<file path="src/rtl/acc_pkg.sv">
// acc_pkg: shared definitions for the parametrised accumulator unit.
// Holds the opcode encodings, the bit positions of the flag vector
// {ZF, CF, OF, SF}, and the control FSM state encoding.
// Build option: ACC_MUL_EN enables the shift-add multiplier (opcode 10).
package acc_pkg;

    localparam logic [3:0] OP_NOP  = 4'd0;
    localparam logic [3:0] OP_LOAD = 4'd1;
    localparam logic [3:0] OP_ADD  = 4'd2;
    localparam logic [3:0] OP_SUB  = 4'd3;
    localparam logic [3:0] OP_AND  = 4'd4;
    localparam logic [3:0] OP_OR   = 4'd5;
    localparam logic [3:0] OP_NOT  = 4'd6;
    localparam logic [3:0] OP_SHL  = 4'd7;
    localparam logic [3:0] OP_SHR  = 4'd8;
    localparam logic [3:0] OP_CLR  = 4'd9;
    localparam logic [3:0] OP_MUL  = 4'd10;

    localparam int FLAG_ZF = 3;
    localparam int FLAG_CF = 2;
    localparam int FLAG_OF = 1;
    localparam int FLAG_SF = 0;

    typedef enum logic {
        ST_IDLE = 1'b0,
        ST_BUSY = 1'b1
    } state_t;

endpackage

</file>
<file path="src/rtl/acc_unit_p_if.sv">
// acc_unit_p_if: request/response bundle of the accumulator unit.
// master: requester side (drives flush, op_valid, opcode, src_sel,
//         br_in, ir_in; observes op_ready, acc_out, mr_out, flags,
//         done, err).
// slave:  the accumulator unit itself (opposite directions).
interface acc_unit_p_if #(
    parameter int WIDTH = 16
);
    logic             flush;
    logic             op_valid;
    logic             op_ready;
    logic [3:0]       opcode;
    logic             src_sel;
    logic [WIDTH-1:0] br_in;
    logic [WIDTH-1:0] ir_in;
    logic [WIDTH-1:0] acc_out;
    logic [WIDTH-1:0] mr_out;
    logic [3:0]       flags;
    logic             done;
    logic             err;

    modport master (
        output flush, op_valid, opcode, src_sel, br_in, ir_in,
        input  op_ready, acc_out, mr_out, flags, done, err
    );

    modport slave (
        input  flush, op_valid, opcode, src_sel, br_in, ir_in,
        output op_ready, acc_out, mr_out, flags, done, err
    );
endinterface

</file>
<file path="src/rtl/acc_alu_comb.sv">
// acc_alu_comb: combinational single-cycle datapath of the accumulator.
// Ports:
//   op     - opcode of the request being accepted
//   acc    - current accumulator value
//   b      - selected B operand
//   result - new accumulator value for single-cycle opcodes
//   flags  - {ZF, CF, OF, SF} belonging to result
//   writes - high for opcodes LOAD..CLR, which update ACC and flags
module acc_alu_comb
    import acc_pkg::*;
#(
    parameter int WIDTH = 16
) (
    input  logic [3:0]       op,
    input  logic [WIDTH-1:0] acc,
    input  logic [WIDTH-1:0] b,
    output logic [WIDTH-1:0] result,
    output logic [3:0]       flags,
    output logic             writes
);

    logic [WIDTH:0] sum;
    logic [WIDTH:0] diff;
    logic           cf;
    logic           of;

    // One extra bit on both paths: bit WIDTH is the carry for ADD and
    // the borrow (acc < b unsigned) for SUB.
    assign sum  = {1'b0, acc} + {1'b0, b};
    assign diff = {1'b0, acc} - {1'b0, b};

    // Result selection; signed overflow is judged from operand and
    // result sign bits (same-sign add flips, mixed-sign sub flips).
    always_comb begin
        result = acc;
        cf     = 1'b0;
        of     = 1'b0;
        writes = 1'b1;
        case (op)
            OP_LOAD: result = b;
            OP_ADD: begin
                result = sum[WIDTH-1:0];
                cf     = sum[WIDTH];
                of     = (acc[WIDTH-1] == b[WIDTH-1]) &&
                         (sum[WIDTH-1] != acc[WIDTH-1]);
            end
            OP_SUB: begin
                result = diff[WIDTH-1:0];
                cf     = diff[WIDTH];
                of     = (acc[WIDTH-1] != b[WIDTH-1]) &&
                         (diff[WIDTH-1] != acc[WIDTH-1]);
            end
            OP_AND: result = acc & b;
            OP_OR:  result = acc | b;
            OP_NOT: result = ~acc;
            OP_SHL: begin
                result = {acc[WIDTH-2:0], 1'b0};
                cf     = acc[WIDTH-1];
            end
            OP_SHR: begin
                result = {1'b0, acc[WIDTH-1:1]};
                cf     = acc[0];
            end
            OP_CLR: result = '0;
            default: writes = 1'b0;
        endcase
    end

    always_comb begin
        flags          = '0;
        flags[FLAG_ZF] = (result == '0);
        flags[FLAG_CF] = cf;
        flags[FLAG_OF] = of;
        flags[FLAG_SF] = result[WIDTH-1];
    end

endmodule

</file>
<file path="src/rtl/acc_unit_p.sv">
// acc_unit_p: parametrised accumulator unit (ACC + high-product MR).
// Ports:
//   clk   - clock
//   rst_n - asynchronous active-low reset
//   bus   - acc_unit_p_if.slave: flush, op_valid/op_ready handshake,
//           opcode, src_sel, br_in, ir_in, acc_out, mr_out, flags,
//           done, err
// Build option: ACC_MUL_EN adds the WIDTH-cycle shift-add multiplier
// (opcode 10) and the BUSY state; without it opcode 10 is illegal and
// the unit is always ready.
module acc_unit_p
    import acc_pkg::*;
#(
    parameter int WIDTH = 16,
    parameter int CNT_W = $clog2(WIDTH)
) (
    input  logic         clk,
    input  logic         rst_n,
    acc_unit_p_if.slave  bus
);

    state_t           state;
    logic [WIDTH-1:0] acc_q;
    logic [WIDTH-1:0] mr_q;
    logic [3:0]       flags_q;
    logic             done_q;
    logic             err_q;

    logic [WIDTH-1:0] b_sel;
    logic [WIDTH-1:0] alu_result;
    logic [3:0]       alu_flags;
    logic             alu_writes;
    logic             accept;
    logic             op_is_mul;
    logic             op_illegal;

    assign b_sel = bus.src_sel ? bus.ir_in : bus.br_in;

    // flush wins over a pending request while idle.
    assign accept = bus.op_valid && (state == ST_IDLE) && !bus.flush;

    acc_alu_comb #(.WIDTH(WIDTH)) u_alu (
        .op     (bus.opcode),
        .acc    (acc_q),
        .b      (b_sel),
        .result (alu_result),
        .flags  (alu_flags),
        .writes (alu_writes)
    );

`ifdef ACC_MUL_EN
    logic [CNT_W-1:0] cnt;
    logic [WIDTH-1:0] pp_hi;
    logic [WIDTH-1:0] pp_lo;
    logic [WIDTH-1:0] mcand;
    logic [WIDTH:0]   step_sum;
    logic [WIDTH-1:0] step_hi;
    logic [WIDTH-1:0] step_lo;
    logic [3:0]       mul_flags;

    assign op_is_mul = (bus.opcode == OP_MUL);

    // One shift-add step: pp_lo starts as the multiplier and is shifted
    // out from the bottom while product bits enter from pp_hi, so after
    // WIDTH steps {pp_hi, pp_lo} holds the full product.
    always_comb begin
        step_sum = {1'b0, pp_hi} + (pp_lo[0] ? {1'b0, mcand} : '0);
        step_hi  = step_sum[WIDTH:1];
        step_lo  = {step_sum[0], pp_lo[WIDTH-1:1]};
    end

    always_comb begin
        mul_flags          = '0;
        mul_flags[FLAG_ZF] = ({step_hi, step_lo} == '0);
        mul_flags[FLAG_CF] = (step_hi != '0);
        mul_flags[FLAG_OF] = (step_hi != '0);
        mul_flags[FLAG_SF] = step_hi[WIDTH-1];
    end
`else
    assign op_is_mul = 1'b0;
`endif

    assign op_illegal = !alu_writes && (bus.opcode != OP_NOP) && !op_is_mul;

    // Control FSM and all architectural registers. ACC/MR/flags are only
    // written on completion, so a running MUL leaves them untouched and
    // a flush simply drops the partial product.
    always_ff @(posedge clk or negedge rst_n) begin
        if (!rst_n) begin
            state   <= ST_IDLE;
            acc_q   <= '0;
            mr_q    <= '0;
            flags_q <= '0;
            done_q  <= 1'b0;
            err_q   <= 1'b0;
`ifdef ACC_MUL_EN
            cnt     <= '0;
            pp_hi   <= '0;
            pp_lo   <= '0;
            mcand   <= '0;
`endif
        end else begin
            done_q <= 1'b0;
            err_q  <= 1'b0;
            case (state)
                ST_IDLE: begin
                    if (accept) begin
                        if (op_is_mul) begin
`ifdef ACC_MUL_EN
                            state <= ST_BUSY;
                            cnt   <= CNT_W'(WIDTH - 1);
                            pp_hi <= '0;
                            pp_lo <= acc_q;
                            mcand <= b_sel;
`endif
                        end else if (alu_writes) begin
                            acc_q   <= alu_result;
                            flags_q <= alu_flags;
                            done_q  <= 1'b1;
                            if (bus.opcode == OP_CLR) begin
                                mr_q <= '0;
                            end
                        end else if (op_illegal) begin
                            err_q <= 1'b1;
                        end
                    end
                end
`ifdef ACC_MUL_EN
                ST_BUSY: begin
                    if (bus.flush) begin
                        state <= ST_IDLE;
                    end else begin
                        pp_hi <= step_hi;
                        pp_lo <= step_lo;
                        if (cnt == '0) begin
                            acc_q   <= step_lo;
                            mr_q    <= step_hi;
                            flags_q <= mul_flags;
                            done_q  <= 1'b1;
                            state   <= ST_IDLE;
                        end else begin
                            cnt <= cnt - 1'b1;
                        end
                    end
                end
`endif
                default: state <= ST_IDLE;
            endcase
        end
    end

    assign bus.op_ready = (state == ST_IDLE);
    assign bus.acc_out  = acc_q;
    assign bus.mr_out   = mr_q;
    assign bus.flags    = flags_q;
    assign bus.done     = done_q;
    assign bus.err      = err_q;

endmodule

</file>
<file path="src/flat_wrapper.sv">
// flat-port wrapper written by rule: the top's interface ports become plain ports
module acc_unit_p_flat import acc_pkg::*;
#(
    parameter int WIDTH = 16,
    parameter int CNT_W = $clog2(WIDTH)
)
  (clk, rst_n, bus_flush, bus_op_valid, bus_opcode, bus_src_sel, bus_br_in, bus_ir_in, bus_op_ready, bus_acc_out, bus_mr_out, bus_flags, bus_done, bus_err);
  acc_unit_p_if #(.WIDTH(WIDTH)) bus_i ();
  input  logic clk;
  input  logic rst_n;
  input wire logic [$bits(bus_i.flush)-1:0] bus_flush;
  input wire logic [$bits(bus_i.op_valid)-1:0] bus_op_valid;
  input wire logic [$bits(bus_i.opcode)-1:0] bus_opcode;
  input wire logic [$bits(bus_i.src_sel)-1:0] bus_src_sel;
  input wire logic [$bits(bus_i.br_in)-1:0] bus_br_in;
  input wire logic [$bits(bus_i.ir_in)-1:0] bus_ir_in;
  output wire logic [$bits(bus_i.op_ready)-1:0] bus_op_ready;
  output wire logic [$bits(bus_i.acc_out)-1:0] bus_acc_out;
  output wire logic [$bits(bus_i.mr_out)-1:0] bus_mr_out;
  output wire logic [$bits(bus_i.flags)-1:0] bus_flags;
  output wire logic [$bits(bus_i.done)-1:0] bus_done;
  output wire logic [$bits(bus_i.err)-1:0] bus_err;
  assign bus_i.flush = bus_flush;
  assign bus_i.op_valid = bus_op_valid;
  assign bus_i.opcode = bus_opcode;
  assign bus_i.src_sel = bus_src_sel;
  assign bus_i.br_in = bus_br_in;
  assign bus_i.ir_in = bus_ir_in;
  assign bus_op_ready = bus_i.op_ready;
  assign bus_acc_out = bus_i.acc_out;
  assign bus_mr_out = bus_i.mr_out;
  assign bus_flags = bus_i.flags;
  assign bus_done = bus_i.done;
  assign bus_err = bus_i.err;
  acc_unit_p #(.WIDTH(WIDTH), .CNT_W(CNT_W)) u_core (.clk(clk), .rst_n(rst_n), .bus(bus_i));
endmodule
</file>
<file path="config.mk">
export PLATFORM = asap7
export DESIGN_NAME = acc_unit_p_flat
export DESIGN_NICKNAME = d
export VERILOG_FILES = /design/src/rtl/acc_pkg.sv /design/src/rtl/acc_unit_p_if.sv /design/src/rtl/acc_alu_comb.sv /design/src/rtl/acc_unit_p.sv /design/src/flat_wrapper.sv
export SDC_FILE = /design/constraint.sdc
export NUM_CORES = 1
export LEC_CHECK = 0
export BUFFER_PORTS_ARGS = -buffer_cell BUFx3_ASAP7_75t_R
export CORE_MARGIN = 0.75
export CORE_UTILIZATION = 25
export CORNER = TC
export CTS_CLUSTER_DIAMETER = 20
export DETAILED_ROUTE_END_ITERATION = 12
export SLEW_MARGIN = 20
export SYNTH_ARGS = -nofsm -noshare
export SYNTH_HDL_FRONTEND = slang
export SYNTH_HIERARCHICAL = 1
export SYNTH_MINIMUM_KEEP_SIZE = 0
export SYNTH_SLANG_ARGS = --single-unit
export TNS_END_PERCENT = 30
</file>
<file path="constraint.sdc">
# times in ps, capacitances in fF
create_clock -name clk -period 745 [get_ports clk]
set_input_delay 111.75 -clock clk [delete_from_list [all_inputs] [get_ports clk]]
set_output_delay 111.75 -clock clk [all_outputs]
set_load 5 [all_outputs]
</file>
==> results of run 1 <==
[cell type report]
cell class              instances  area (µm²)  share of cell area (%)
multi-input cells             472        53.4                    68.9
inverters                      72        3.24                    4.18
well taps                     124        3.62                    4.67
clock inverters                 1      0.0729                  0.0941
tie cells                      39        1.71                    2.20
repair buffers                 78        6.82                    8.81
clock buffers                   3       0.306                   0.395
flip-flops and latches         22        8.34                    10.8
[logic make-up after synthesis]
group,after synthesis
simple gates,217
buf+inv,148
xor+xnor,34
fa+ha+maj,30
compound gates,191
flops,22
other cells,2
[routing by layer]
metal	GRT usage [%]	wire (µm)	vias up
M7	0	0	-
M6	0	0	0
M5	0.937	27	0
M4	1.88	206	35
M3	12.5	852	412
M2	17.7	851	3289
M1	-	-	2300
[critical path: stages]
cell and delay (ps):
BUFx3 25, INVx1 27, BUFx3 34, AO21x1 47, XOR2x2 48, AND3x1 26
AO21x1 28, AO21x1 31, MAJx2 30, AOI21x1 14, AOI21x1 23, FAx1 42
INVx1 13, AO222x2 44, NOR2x1 12, OA211x2 29, AND4x1 30, AND3x2 28
AND4x1 30, AO21x2 17
[where the power goes]
part | internal, µW | leakage (µW) | switching [µW]
Combinational | 179 | 0.0564 | 213
Clock | 7.90 | 0.000435 | 11.5
Sequential | 44.4 | 0.00356 | 3.56
[sequential cells by signal, summed over array words and instances, names as in the netlist]
register and flops:
u_core/bus.done 1, u_core/bus.acc_out 16, u_core/bus.flags 4, u_core/bus.err 1
[through the flow]
step / setup WS [ps] / std cells / hold slack, ps / total power [µW] / util [%]
floorplan: 71.6 / 681 / 56.2 / 392 / -
global placement: 41.6 / 807 / 58.0 / 439 / 27.2
detailed placement: 32.3 / 807 / 58.4 / 440 / 27.2
CTS: 90.4 / 811 / 57.4 / 459 / 27.4
global route: 71.9 / 811 / 57.4 / 479 / 27.4
finish: 88.4 / 811 / 55.6 / 460 / 27.4
[cell usage in the layout (no fill, tap or decap), drive strengths merged, types with 3 or more instances in the layout]
cell type / synthesis / final
OA21: 19 / 19
OR4: 11 / 11
AO21: 73 / 73
AO211: 5 / 5
AOI211: 3 / 3
AO32: 13 / 13
DFFASRHQN: 22 / 22
AOI221: 5 / 5
AND2: 63 / 63
AOI21: 13 / 13
NAND2: 27 / 27
TIEHI: 1 / 23
AO222: 6 / 6
OR3: 16 / 16
AO22: 6 / 6
NOR2: 20 / 20
INV: 72 / 73
OAI21: 7 / 7
AO31: 4 / 4
AND3: 19 / 19
AND4: 32 / 32
OA211: 12 / 12
XOR2: 11 / 11
TIELO: 1 / 16
OR2: 22 / 22
FA: 3 / 3
MAJ: 27 / 27
BUF: 76 / 81
XNOR2: 23 / 23
AO221: 17 / 17
[path summary, 6_finish.rpt]
path                                   startpoint                     end  slack, ps  cells after the start
hold reg to reg            u_core/bus.acc_out[10]  u_core/bus.acc_out[10]         57                      1
setup reg to reg            u_core/bus.acc_out[0]     u_core/bus.flags[3]        127                     18
min in group clk           u_core/bus.acc_out[10]  u_core/bus.acc_out[10]         57                      1
hold / removal                              rst_n  u_core/bus.acc_out[13]         56                      1
setup / recovery                      bus_src_sel     u_core/bus.flags[3]         88                     20
max in group asynchronous                   rst_n   u_core/bus.acc_out[7]        665                      1
==> flow_summary.ini, run 1 <==
[timing]
fin_setup_tns_ps = 0
fmax_ghz = 1.52
timing_max_transition_violations_final = 0
min_period_ps = 657
max-slew-margin-rel_pct = 51.0
finalCritPeriodShare_pct = 88.1
worst_clock_skew_ps = 2.72
setup_viol = 0
rsz_0062_raised_after_global_routing = false
max_slew.worst_pin.slew_ps = 157
timing_hold_violations_final = 0

[routing]
drt-vias-per-instance = 7.44
detail_route.wirelength_um = 1940
antenna_left = 0
vias = 6036
drt_first_iter_violations = 154
detail_route.drc_violations = 0
drt-wirelength-per-cell_um = 2.39
drtPass1Iterations = 4

[global_routing]
grt_max_degree = 25
grt_residual_overflow = 0
grt_util_all_layers_pct = 6.75
grt_first_pass_wirelength_um = 2940
first_global_vias = 5277

[synth]
area_share_of_the_largest_cell_type_after_synthesis_pct = 11.7
ys_dominant_reg_cell = DFFASRHQNx1
post_synth_main_area_contributors = DFFASRHQNx1, AND2x2, AO21x1
synth_most_common_cell = INVx1
syn-instance-count = 644
synth_simple_gate_area_share_pct = 28.8
async_flop_share_pct = 100
ys_types = 55
syn-cell-area_um2 = 71.5
synth-adder-area-share_pct = 5.81
synth.cells.most_frequent = INVx1, AND2x2, BUFx2, AO21x1, AND4x1
synth_xor_xnor_area_share_pct = 7.69
avgSynthCellArea_um2 = 0.111
seq_area_frac_synth_pct = 11.7
synth.yosys.warnings = 34
cell_type_with_the_largest_total_area_after_synthesis = DFFASRHQNx1
synth.ff_latch_count = 22
synth-compound-area-share_pct = 32.4
synth_comb_area_leader = compound AO/OA/AOI/OAI gates

[die]
start_util_pct = 25.3
die_height_um = 18.4
design.portCount = 80
std_cell_rows = 62
die_area_um2 = 339
fp.dieW_um = 18.4
core_area_um2 = 283

[setup_path]
peak_fanout_along_the_critical_path = 17
critPathRequiredTime_ps = 783
critPathKind = input pin to register
setup.worst_path.start_class = input pin
arrival_ps = 694
critical_path.endpoint_type = register

[hold_path]
hp-class = input pin to asynchronous set/reset pin

[placed_design]
postPlaceCellArea_um2 = 77.1
gpl.final_weighted_congestion = 0.600
post_detail_place_hpwl_um = 1550
port_buffers = 62

[cts]
post_cts.resized_instances = 0
cts.sinks = 22
cts-root-buf = BUFx4
worst_skew_pair.late_latency_ps = 54
cts_tree = done
post-cts-setup-buffer-count = 0
cts.reportedPaths.clkPinSlew_ps = 25
clock_buffer_count_from_cts = 3
cts_hold_buf = 0
maximum_number_of_buffers_from_clock_root_to_sink = 2
cts.htree.levels = 1

[pwr]
peakVddDrop_mv = 0.963
static-leakage-power_uw = 0.0604
power.density_mw_per_mm2 = 5930

[finish]
final_layout_size_suffix_gt1_share_pct = 45.4
stdcell_area_um2 = 77.5
areaGrowthSynthToFinish_pct = 8.36
diodes = 0
num-nets-final = 732
fill_cells = 1312

[outcome]
outcome = finished, final reports clean

[job]
maxCapViolations = 0
No activity file was read; power rests on OpenSTA's default activity.
==> run 2: changes to the inputs <==
--- a/config.mk
+++ b/config.mk
@@ -6,6 +6,7 @@
 export NUM_CORES = 1
 export LEC_CHECK = 0
 export BUFFER_PORTS_ARGS = -buffer_cell BUFx3_ASAP7_75t_R
+export CORE_ASPECT_RATIO = 0.75
 export CORE_MARGIN = 0.75
 export CORE_UTILIZATION = 25
 export CORNER = TC
==> run 2 against run 1 <==
Net effect:
- die area rose by 0.15%
- utilization fell by 0.26 points
- via count rose by 4.1%
- critical path type unchanged
- wire length rose by 5.5%
- critical path depth did not move
- flip-flop and latch count did not move
- setup slack improved by 0.77 ps
- combinational power rose by 2%
==> flow_summary.ini, run 2 (synthesis results as in run 1) <==
[routing]
detail_route.drc_violations = 0
drtPass1Iterations = 4
antenna_left = 0
detail_route.wirelength_um = 2040
drt-wirelength-per-cell_um = 2.57
drt_first_iter_violations = 184
vias = 6286
drt-vias-per-instance = 7.90

[global_routing]
grt_util_all_layers_pct = 7.06
grt_residual_overflow = 0
grt_first_pass_wirelength_um = 3010
first_global_vias = 5204
grt_max_degree = 25

[setup_path]
crit_chain = BUFx3 -> INVx1 -> BUFx3 -> AO21x1 -> XOR2x2 -> AND3x1 -> AO21x1 -> AO21x1 -> MAJx2 -> AOI21x1 -> AOI21x1 -> FAx1 -> INVx1 -> AO222x2 -> NOR2x1 -> OA211x2 -> AND4x1 -> AND3x2 -> AND4x1 -> AO21x2
rr_startpoint = u_core/bus.acc_out[0]
critPathSlowestCell = XOR2x2
setup_crit_start = bus_src_sel
arrival_ps = 692
critical_path.endpoint_type = register
timing.critical_path.max_delay_family = compound AO/OA/AOI/OAI gates
critPathRequiredTime_ps = 781
path_depth = 20
reg2reg_depth = 18
critical_path_buf_inv_count = 4
timing.reg2reg.setup_slack_ps = 126
setup.worst_path.start_class = input pin
critical_path.max_stage_delay_ps = 49
critical_path.endpoint = u_core/bus.flags[3]
critical-path-top-cell-by-count = AO21x1
peak_fanout_along_the_critical_path = 17
critPathKind = input pin to register
regToRegEndpoint = u_core/bus.flags[3]

[die]
die_area_um2 = 339
start_util_pct = 25.2
design.portCount = 80
core_area_um2 = 284
die_height_um = 16.1
std_cell_rows = 54
fp.dieW_um = 21.0

[finish]
post_layout_nonfiller_instances = 796
diodes = 0
num-nets-final = 733
largest_register_ffs = 16
mostFrequentLayoutCell = BUFx3
mostFrequentLayoutCells = BUFx3, INVx1, AND2x2, AO21x1, AND4x1
areaGrowthSynthToFinish_pct = 7.83
final_layout_size_suffix_gt1_share_pct = 45.5

[cts]
cts.sinks = 22
clock_buffer_count_from_cts = 3
cts_hold_buf = 0
post_cts.resized_instances = 0
maximum_number_of_buffers_from_clock_root_to_sink = 2
cts-root-buf = BUFx4
post-cts-setup-buffer-count = 0
cts.htree.levels = 1
cts.reportedPaths.clkPinSlew_ps = 26
worst_skew_pair.late_latency_ps = 54
cts_tree = done

[pwr]
power.switching_fraction_pct = 50.2
combPwrFrac_pct = 85.6
power.net_switching_uw = 233
internal-power_uw = 232
power.density_mw_per_mm2 = 6040
static-leakage-power_uw = 0.0605
power.clock.fraction_pct = 4.1
seqPwrFrac_pct = 10.3
peakVddDrop_mv = 1.14

[placed_design]
port_buffers = 62
placement.setup.worst_slack_ps = 35.7
gpl.final_weighted_congestion = 0.594
post_detail_place_hpwl_um = 1630
placedCellCount = 792

[timing]
fmax_ghz = 1.52
fin_setup_tns_ps = 0
worst_clock_skew_ps = 4.11
fin_hold_ws_ps = 57.6
post-route-worst-setup-slack_ps = 89.2
timing_max_transition_violations_final = 0
setup_viol = 0
finalCritPeriodShare_pct = 88.0
rsz_0062_raised_after_global_routing = false
max_slew.worst_pin.slew_ps = 154
min_period_ps = 656
max-slew-margin-rel_pct = 51.7
timing_hold_violations_final = 0

[job]
maxCapViolations = 0

[outcome]
outcome = finished, final reports clean

[hold_path]
hp-class = register to register
run 2: how the worst min path moves through the flow:
stage,from,end,slack (ps),cells after the start
floorplan,u_core/bus.acc_out[10],u_core/bus.acc_out[10],56,1
global placement,u_core/bus.acc_out[10],u_core/bus.acc_out[10],58,1
detailed placement,u_core/bus.acc_out[10],u_core/bus.acc_out[10],59,1
CTS,u_core/bus.acc_out[4],u_core/bus.acc_out[4],58,1
global route,rst_n,u_core/bus.acc_out[13],59,1
finish,u_core/bus.acc_out[4],u_core/bus.acc_out[4],58,1
run 2: worst reg2reg max path: stages, from the launching register on:
cell and delay [ps]:
DFFASRHQNx1 58, INVx1 38, OA211x2 59, AO221x1 40, AO211x2 29, AO21x1 29, AO21x1 35, MAJx2 36
AOI21x1 18, AOI21x1 17, FAx1 39, INVx1 13, AO222x2 43, NOR2x1 11, OA211x2 29, AND4x1 31
AND3x2 28, AND4x1 30, AO21x2 18
run 2: final cells by class:
| cell class | instances | area [µm²] |
|---|---|---|
| clock buffer | 3 | 0.306 |
| clock inverter | 1 | 0.0729 |
| fill | 1325 | 207 |
| inverter | 72 | 3.24 |
| multi-input combinational | 472 | 53.4 |
| sequential | 22 | 8.34 |
| tap | 108 | 3.15 |
| tie | 39 | 1.71 |
| timing repair buffer | 79 | 6.91 |
run 2: stage by stage:
stage	cell area, µm²	utilization [%]	power [µW]
floorplan	73.1	-	392
global placement	76.7	27.0	444
detailed placement	76.7	27.0	444
CTS	77.1	27.1	463
global route	77.1	27.1	483
finish	77.1	27.1	465
run 2: power groups by stage:
stage          registers (µW)  logic, µW  clock network (µW)
4_1_cts                  48.0        396                19.6
6_report                 47.9        398                19.2
3_5_place_dp             48.9        395                   0
3_3_place_gp             48.9        395                   0
5_1_grt                  48.5        414                20.4
2_1_floorplan            48.7        344                   0
run 2: metal layers:
metal / track usage, % / vias to the layer above / routed length [µm]
M1: - / 2303 / -
M2: 20.5 / 3362 / 904
M3: 10.8 / 581 / 770
M4: 3.02 / 40 / 347
M5: 0.636 / 0 / 20
M6: 0 / 0 / 0
M7: 0 / - / 0
==> run 3: changes to the inputs <==
--- a/config.mk
+++ b/config.mk
@@ -12,6 +12,8 @@
 export CORNER = TC
 export CTS_CLUSTER_DIAMETER = 20
 export DETAILED_ROUTE_END_ITERATION = 12
+export MAX_ROUTING_LAYER = M5
+export PLACE_DENSITY = 0.41
 export SLEW_MARGIN = 20
 export SYNTH_ARGS = -nofsm -noshare
 export SYNTH_HDL_FRONTEND = slang
==> run 3 against run 2 <==
Net effect:
- global-route usage grew 3.1 points
- utilization grew 0.15 points
- critical endpoint unchanged
- via count shrank 1.1%
- critical path depth is the same
- clock power is essentially flat
- cell count grew 0.63%
- die area is the same
- flip-flop and latch count is the same
- critical path type unchanged
- sequential power is essentially flat
- non-clock buffer count grew 5
==> flow_summary.ini, run 3 (synthesis results as in run 1) <==
[outcome]
outcome = finished, final reports clean

[cts]
cts_tree = done
clock_buffer_count_from_cts = 3
maximum_number_of_buffers_from_clock_root_to_sink = 2
cts-root-buf = BUFx4
cts.htree.levels = 1
post_cts.resized_instances = 0
cts_hold_buf = 0
post-cts-setup-buffer-count = 0
cts.sinks = 22
cts.reportedPaths.clkPinSlew_ps = 26
worst_skew_pair.late_latency_ps = 54

[setup_path]
critPathSlowestCell = AO21x1
rr_startpoint = u_core/bus.acc_out[2]
critPathRequiredTime_ps = 782
peak_fanout_along_the_critical_path = 17
reg2reg_depth = 18
regToRegEndpoint = u_core/bus.flags[3]
timing.reg2reg.setup_slack_ps = 129
critical-path-top-cell-by-count = MAJx2
setup.worst_path.start_class = input pin
critical_path.endpoint = u_core/bus.flags[3]
critPathKind = input pin to register
critical_path.endpoint_type = register
crit_chain = BUFx3 -> INVx1 -> BUFx3 -> AO21x1 -> MAJx2 -> MAJx2 -> MAJx2 -> AO21x1 -> MAJx2 -> AOI21x1 -> AOI21x1 -> FAx1 -> INVx1 -> AO222x2 -> NOR2x1 -> OA211x2 -> AND4x1 -> AND3x2 -> AND4x1 -> AO21x2
setup_crit_start = bus_src_sel
critical_path.max_stage_delay_ps = 49
arrival_ps = 705

[timing]
fmax_ghz = 1.50
fin_hold_ws_ps = 57.3
timing_hold_violations_final = 0
finalCritPeriodShare_pct = 89.7
min_period_ps = 668
worst_clock_skew_ps = 3.44
max_slew.worst_pin.slew_ps = 173
rsz_0062_raised_after_global_routing = false
max-slew-margin-rel_pct = 45.9
timing_max_transition_violations_final = 0
fin_setup_tns_ps = 0
post-route-worst-setup-slack_ps = 77.1
setup_viol = 0

[routing]
dr_wl_m4_um = 270
detail_route.wirelength.m2_um = 1080
drtPass1Iterations = 4
vias = 6214
drt-vias-per-instance = 7.76
antenna_left = 0
route.m3.wl_um = 886
drt-wirelength-per-cell_um = 2.82
detail_route.drc_violations = 0
detail_route.wirelength_um = 2260
drt_first_iter_violations = 168

[finish]
mostFrequentLayoutCell = BUFx3
diodes = 0
mostFrequentLayoutCells = BUFx3, INVx1, AND2x2, AO21x1, AND4x1
final_layout_size_suffix_gt1_share_pct = 45.9
num-nets-final = 738
areaGrowthSynthToFinish_pct = 8.44
post_layout_nonfiller_instances = 801
stdcell_area_um2 = 77.5
largest_register_ffs = 16

[die]
die_area_um2 = 339
die_height_um = 16.1
start_util_pct = 25.2
std_cell_rows = 54
design.portCount = 80
core_area_um2 = 284
fp.dieW_um = 21.0

[placed_design]
placement.setup.worst_slack_ps = 25.4
gpl.final_weighted_congestion = 0.672
post_detail_place_hpwl_um = 1820
placedCellCount = 797
postPlaceCellArea_um2 = 77.2
port_buffers = 62

[global_routing]
grt_util_all_layers_pct = 10.1
globalRoutem4Util_pct = 3.04
grt_util_m2_pct = 22.0
grt_use_m3_pct = 12.7
grt-busiest-layer = M2
grt_first_pass_wirelength_um = 3290
first_global_vias = 5524
grt_max_degree = 25
grt_residual_overflow = 0

[pwr]
static-leakage-power_uw = 0.0612
peakVddDrop_mv = 1.33
power.density_mw_per_mm2 = 6100

[job]
maxCapViolations = 0

[hold_path]
hp-class = input pin to asynchronous set/reset pin
==> run 3: cell types whose count changed in the layout (fill, tap and decap cells not counted) <==
| cell | delta |
|---|---|
| BUFx3 | +5 |
==> run 3: worst min path at each step <==
stage,end,cells past startpoint,slack (ps),from
finish,u_core/bus.flags[1],1,57,rst_n
global route,u_core/bus.flags[1],1,59,rst_n
CTS,u_core/bus.acc_out[10],1,58,u_core/bus.acc_out[10]
detailed placement,u_core/bus.acc_out[4],1,58,u_core/bus.acc_out[4]
global placement,u_core/bus.acc_out[10],1,58,u_core/bus.acc_out[10]
floorplan,u_core/bus.acc_out[10],1,56,u_core/bus.acc_out[10]
==> run 3: metrics by stage <==
step | total power, µW | util (%)
6_report | 473 | 27.3
5_1_grt | 493 | 27.3
4_1_cts | 472 | 27.3
3_5_place_dp | 453 | 27.1
3_3_place_gp | 454 | 27.1
2_1_floorplan | 392 | -
==> run 3: power breakdown <==
| group | internal, µW | switching, µW |
|---|---|---|
| logic | 182 | 223 |
| clock network | 7.90 | 11.4 |
| registers | 44.4 | 3.75 |
| total | 234 | 238 |
==> run 3: critical path, delay by kind of cell <==
| family | cells | cell delay (ps) |
|---|---|---|
| AOI/OAI and AO/OA | 7 | 209 |
| adders and majority gates | 5 | 177 |
| and+or+nand+nor | 4 | 101 |
| buffers and inverters | 4 | 99 |
==> run 3: routing by layer <==
metal  vias to the layer above  part of all wire [%]
M7                           -                     0
M6                           0                     0
M5                           0                   1.1
M4                          39                    12
M3                         450                    39
M2                        3415                    48
M1                        2310                     -
==> run 3: final cells by class <==
type | instances | area (µm²)
clock buffers | 3 | 0.306
clock inverters | 1 | 0.0729
flip-flops and latches | 22 | 8.34
fillers | 1346 | 207
inverters | 72 | 3.24
repair buffers | 84 | 7.35
multi-input cells | 472 | 53.4
well taps | 108 | 3.15
tie cells | 39 | 1.71
